[config.mk]
export PLATFORM = ihp-sg13g2
export DESIGN_NAME = lfsr_rng_arbiter
export DESIGN_NICKNAME = d
export VERILOG_FILES = /design/src/rtl/lfsr_arb_pkg.sv /design/src/rtl/rr_pick.sv /design/src/rtl/lfsr_rng_arbiter.sv
export SDC_FILE = /design/constraint.sdc
export NUM_CORES = 1
export LEC_CHECK = 0
export BUFFER_PORTS_ARGS = -buffer_cell sg13g2_buf_2
export CELL_PAD_IN_SITES_DETAIL_PLACEMENT = 0
export CELL_PAD_IN_SITES_GLOBAL_PLACEMENT = 1
export CORE_ASPECT_RATIO = 1.4
export CORE_UTILIZATION = 41
export DETAILED_ROUTE_END_ITERATION = 16
export PLACE_DENSITY = 0.86
export REMOVE_ABC_BUFFERS = 1
export SYNTH_ARGS = -nofsm -noshare
export SYNTH_HDL_FRONTEND = slang
export SYNTH_SLANG_ARGS = --single-unit
[constraint.sdc]
create_clock -name clk -period 0.9 [get_ports clk]
set_input_delay 0.18 -clock clk [delete_from_list [all_inputs] [get_ports clk]]
set_output_delay 0.18 -clock clk [all_outputs]
set_load 0.01 [all_outputs]
[src/rtl/lfsr_arb_pkg.sv]
// Shared definitions for the LFSR random-source arbiter: LFSR width/taps,
// FSM state type and the LFSR step function.
package lfsr_arb_pkg;

  localparam int unsigned LFSR_W = 10;
  localparam int unsigned TAP_HI = 9;
  localparam int unsigned TAP_LO = 6;

  typedef enum logic [0:0] {
    StWarmup,
    StServe
  } state_e;

  // Fibonacci step for x^10+x^7+1; an all-zero register is forced back to 1
  // so a corrupted LFSR cannot lock up.
  function automatic logic [LFSR_W-1:0] lfsr_next(input logic [LFSR_W-1:0] cur);
    if (cur == '0) begin
      return LFSR_W'(1);
    end
    return {cur[LFSR_W-2:0], cur[TAP_HI] ^ cur[TAP_LO]};
  endfunction

endpackage

[src/rtl/rr_pick.sv]
// Round-robin picker: first eligible requester at or above rr_ptr, wrapping.
module rr_pick #(
  parameter int unsigned NUM_REQ = 4,
  parameter int unsigned PTR_W   = $clog2(NUM_REQ)
) (
  input  logic [NUM_REQ-1:0] eligible,
  input  logic [PTR_W-1:0]   rr_ptr,
  output logic [PTR_W-1:0]   winner,
  output logic               any_valid
);

  // Scan NUM_REQ positions starting at rr_ptr; keep the first hit.
  always_comb begin
    int unsigned       idx;
    logic [PTR_W-1:0]  idx_t;
    winner    = '0;
    any_valid = 1'b0;
    for (int unsigned i = 0; i < NUM_REQ; i++) begin
      idx   = (32'(rr_ptr) + i) % NUM_REQ;
      idx_t = PTR_W'(idx);
      if (!any_valid && eligible[idx_t]) begin
        any_valid = 1'b1;
        winner    = idx_t;
      end
    end
  end

endmodule

[src/rtl/lfsr_rng_arbiter.sv]
// Round-robin arbiter sharing one 10-bit LFSR between NUM_REQ requesters.
// Every grant delivers the current LFSR word and steps the LFSR once.
// Optional grant counter output enabled by defining LFSR_ARB_GRANT_CNT_EN.
module lfsr_rng_arbiter
  import lfsr_arb_pkg::*;
#(
  parameter int unsigned       NUM_REQ = 4,
  parameter logic [LFSR_W-1:0] SEED    = 10'h001,
  parameter int unsigned       WARMUP  = 8
) (
  input  logic               clk,
  input  logic               rst,
  input  logic [NUM_REQ-1:0] req,
  input  logic               seed_valid,
  input  logic [LFSR_W-1:0]  seed_data,
  output logic [NUM_REQ-1:0] gnt,
  output logic               rnd_valid,
  output logic [LFSR_W-1:0]  rnd_data,
  output logic               busy
`ifdef LFSR_ARB_GRANT_CNT_EN
  ,
  output logic [15:0]        grant_cnt
`endif
);

  localparam int unsigned       PTR_W      = $clog2(NUM_REQ);
  localparam logic [LFSR_W-1:0] SEED_INIT  = (SEED == '0) ? LFSR_W'(1) : SEED;
  localparam state_e            STATE_INIT = (WARMUP == 0) ? StServe : StWarmup;
  localparam logic [7:0]        WARM_LAST  = 8'((WARMUP == 0) ? 0 : WARMUP - 1);

  state_e              state;
  logic [LFSR_W-1:0]   lfsr;
  logic [PTR_W-1:0]    rr_ptr;
  logic [PTR_W-1:0]    winner;
  logic [PTR_W-1:0]    ptr_next;
  logic [7:0]          warm_cnt;
  logic [NUM_REQ-1:0]  eligible;
  logic                any_valid;

  // Mask last cycle's winner so a held request cannot take consecutive grants.
  always_comb begin
    eligible = req & ~gnt;
    ptr_next = (32'(winner) == NUM_REQ - 1) ? '0 : winner + PTR_W'(1);
  end

  rr_pick #(
    .NUM_REQ (NUM_REQ),
    .PTR_W   (PTR_W)
  ) u_rr_pick (
    .eligible  (eligible),
    .rr_ptr    (rr_ptr),
    .winner    (winner),
    .any_valid (any_valid)
  );

  assign busy = (state == StWarmup);

  // FSM, LFSR and registered grant outputs; a reseed overrides everything.
  always_ff @(posedge clk or negedge rst) begin
    if (!rst) begin
      state     <= STATE_INIT;
      lfsr      <= SEED_INIT;
      rr_ptr    <= '0;
      warm_cnt  <= '0;
      gnt       <= '0;
      rnd_valid <= 1'b0;
      rnd_data  <= '0;
    end else begin
      gnt       <= '0;
      rnd_valid <= 1'b0;
      if (seed_valid) begin
        lfsr     <= (seed_data == '0) ? LFSR_W'(1) : seed_data;
        state    <= StServe;
        warm_cnt <= '0;
      end else begin
        unique case (state)
          StWarmup: begin
            lfsr     <= lfsr_next(lfsr);
            warm_cnt <= warm_cnt + 8'd1;
            if (warm_cnt == WARM_LAST) begin
              state <= StServe;
            end
          end
          StServe: begin
            if (any_valid) begin
              gnt       <= NUM_REQ'(1) << winner;
              rnd_valid <= 1'b1;
              rnd_data  <= lfsr;
              lfsr      <= lfsr_next(lfsr);
              rr_ptr    <= ptr_next;
            end
          end
          default: state <= StWarmup;
        endcase
      end
    end
  end

`ifdef LFSR_ARB_GRANT_CNT_EN
  // Saturating grant counter; advances on the edge that raises rnd_valid.
  always_ff @(posedge clk or negedge rst) begin
    if (!rst) begin
      grant_cnt <= '0;
    end else if (seed_valid) begin
      grant_cnt <= '0;
    end else if (state == StServe && any_valid && grant_cnt != 16'hFFFF) begin
      grant_cnt <= grant_cnt + 16'd1;
    end
  end
`endif

endmodule

==> results.py <==
metrics = {
    "yosys": {
        "ys_seq_area_share_pct": 56.6,
        "yosysWarnings": 1,
        "synthesis.area_mm2": 0.00312,
        "synth-simple-area-share_pct": 21.2,
        "yosys_most_used_dff": "dfrbpq_1",
        "ys_ff_latch": 36,
        "synth_xor_area_share_pct": 3.26,
        "synth_compound_area_share_pct": 8.78,
        "synth_comb_area_leader": "simple AND/OR/NAND/NOR gates",
        "synthCells": 161,
        "synthMuxAreaShare_pct": 6.05,
        "avgSynthCellArea_um2": 19.4,
        "synth_cell_types": 33,
    },
    "route": {
        "wl_metal3_um": 2010,
        "drtIter0Drc": 70,
        "drcViolationCount": 0,
        "via_per_inst": 5.43,
        "dr.pass1.iters": 4,
        "wl_metal2_um": 3440,
        "routed_wl_um": 5630,
        "wire_per_inst_um": 21.2,
        "vias": 1444,
        "ant_nets": 0,
        "metal4_length_um": 175,
    },
    "sta": {
        "slew_headroom_pct": 92.0,
        "setup_viol": 24,
        "finalHoldViolations": 0,
        "holdWs_ns": 0.188,
        "skew_ns": 0.00365,
        "max_clock_freq_mhz": 1010,
        "drv_fanout": 0,
        "finalSetupTns_ns": -1.18,
        "min_period_over_period_pct": 110,
        "rsz0062_at_grt": "yes",
        "setup_slack_ns": -0.0873,
        "slew_viol_final": 0,
        "tightest_slew_ns": 0.200,
        "period_minus_slack_ns": 0.987,
    },
    "setup_path": {
        "rr_worst_depth": 7,
        "worstSetupEndpointType": "register",
        "max_stage_delay_ns": 0.20,
        "reg2reg_from": "gnt[3]",
        "critical_path.top_delay_family": "simple AND/OR/NAND/NOR gates",
        "cp_cell_sequence": "nor2b_2 -> nor4_2 -> buf_2 -> nand2_2 -> buf_4 -> nor2_1 -> a21oi_1",
        "crit_slowest_cell": "dfrbpq_2",
        "crit_fanout": 7,
        "path_class": "reg2reg",
        "crit_buf_inv": 2,
        "cp.arrival_ns": 1.08,
        "required_ns": 1.00,
        "crit-reg2reg-capture": "lfsr[5]",
        "startpoint_type": "register",
        "rrSetupSlack_ns": -0.09,
    },
    "clock_tree": {
        "numCtsBuffers": 9,
        "clockRootBuffer": "buf_4",
        "clkSinkCount": 36,
        "clk_latency_ns": 0.22,
        "htree_levels": 3,
        "clock_path_buffers": 2,
        "cts_tree": "done",
        "cts_hold_buf": 0,
        "clk_transition_reported_paths_ns": 0.04,
    },
    "flow_run": {
        "cap_violations": 0,
    },
    "die": {
        "die_area_mm2": 0.0150,
        "rows": 26,
        "dieWidth_um": 109,
        "initial_utilization_pct": 43.5,
        "die_h_um": 138,
        "n_tap_cell": 0,
        "ios": 33,
        "core_mm2": 0.00717,
    },
    "placement": {
        "io_buffer_count": 32,
        "preCtsSetupSlack_ns": -0.160,
        "place_hpwl_um": 4370,
        "gp_congestion": 0.485,
    },
    "global_routing": {
        "grt_max_degree": 9,
        "grt_pass1_wl_um": 8930,
        "antenna_found_initial": 0,
        "first_global_vias": 1470,
        "overflow": 0,
        "track_usage_pct": 5.38,
    },
    "power": {
        "powerDensity_mw_per_mm2": 1050,
        "ir_drop_v": 0.00325,
        "p_leak_nw": 212,
    },
    "layout": {
        "fin_nets": 281,
        "drive_above_1_share_pct": 34.6,
        "n_antenna_cell": 0,
        "syn_to_final_growth_pct": 33.4,
    },
    "run_status": {
        "violations": "setup timing",
        "outcome": "complete, but fails checks",
    },
    "min_path": {
        "hold_path.class": "in2async",
    },
}
[layout by cell type (no fill, tap or decap), types with 4 or more instances in the layout]
master	n
a21oi_1	18
a22oi_1	4
buf_1	49
buf_2	42
buf_4	10
buf_8	6
dfrbpq_1	30
dfrbpq_2	6
inv_1	8
mux2_1	6
mux2_2	4
nand2b_1	4
nand3_1	5
nor2_1	14
nor2_2	9
nor2b_1	11
nor2b_2	4
xor2_1	4
[synth_stat cells, types with 2 or more instances]
cell type	instances	area share (%)
nand3_1	5	1.5
o21ai_1	2	0.58
or4_1	2	0.93
or3_1	3	1.2
nor3_1	4	1.2
xor2_1	4	1.9
nor2b_2	2	0.81
a21oi_1	19	5.5
a22oi_1	4	1.4
a21o_1	2	0.81
nand2b_1	5	1.5
nor4_1	3	1.0
buf_1	3	0.70
inv_1	4	0.70
nand2_1	2	0.47
nor2b_1	13	3.8
and3_1	2	0.81
dfrbpq_1	36	57
mux2_2	4	2.6
xnor2_1	3	1.4
mux2_1	6	3.5
nor2_1	22	5.1
[timing repair]
| item | CTS | global route |
|---|---|---|
| setup endpoints to repair | 28 | 30 |
| setup buffers | 7 | 6 |
| resized for setup | 15 | 20 |
| pin swaps | 10 | 10 |
[state kept, by name, summed over array words and instances, names as in the netlist]
signal     flops
rr_ptr         2
rnd_data      10
warm_cnt       8
lfsr          10
rnd_valid      1
gnt            4
state          1
[worst reg2reg max path, delay by kind of cell (launching register included)]
kind / cells / stage delay, ns
AND/OR/NAND/NOR: 4 / 0.38
flip-flops: 1 / 0.20
AO/OA/AOI/OAI: 1 / 0.04
buffers and inverters: 2 / 0.24
[layer usage]
layer,part of all wire [%],GRT usage [%],vias to the layer above
Metal1,-,-,801
Metal3,36,6.95,16
Metal5,0,0,-
Metal2,61,15.8,627
Metal4,3.1,0,0
[area by class of cell]
type | instances | area [um^2]
Timing Repair Buffer | 98 | 893
Clock inverter | 4 | 21.8
Multi-Input combinational cell | 115 | 1320
Fill cell | 403 | 3010
Inverter | 4 | 21.8
Sequential cell | 36 | 1770
Clock buffer | 9 | 131
[metrics by stage]
stage	instances	instance area (um^2)	power [W]	util, %
after floorplan	155	3010	0.00305	-
after global placement	240	3720	0.00347	51.9
after detailed placement	240	3720	0.00349	51.9
after CTS	260	4000	0.00426	55.8
after global routing	266	4160	0.00457	58.0
final	266	4160	0.00436	58.0
[logic make-up (layout without fill, tap and decap cells)]
kind of cell	count (synthesis)	in the layout
flip-flops	36	36
XOR/XNOR	7	7
AO/OA/AOI/OAI	28	28
multiplexers	10	10
buffers and inverters	10	115
AND/OR/NAND/NOR	70	70
[worst max-delay path by stage]
stage                      start     endpoint  slack, ns  cells after the start
after global placement    req[3]  rnd_data[9]      -0.14                      6
after global routing      gnt[0]    rr_ptr[1]      -0.15                      6
after CTS                 gnt[3]      lfsr[7]      -0.06                      7
after floorplan            state    rr_ptr[1]      -0.22                      5
after detailed placement  req[3]      lfsr[4]      -0.16                      8
final                     gnt[3]      lfsr[5]      -0.09                      7
[report_power, final]
group / switching (W) / internal [W]
registers: 0.000126 / 0.00254
clock network: 0.000349 / 0.000379
logic: 0.000427 / 0.000544
total: 0.000902 / 0.00346
(Power assumes the default switching activity.)
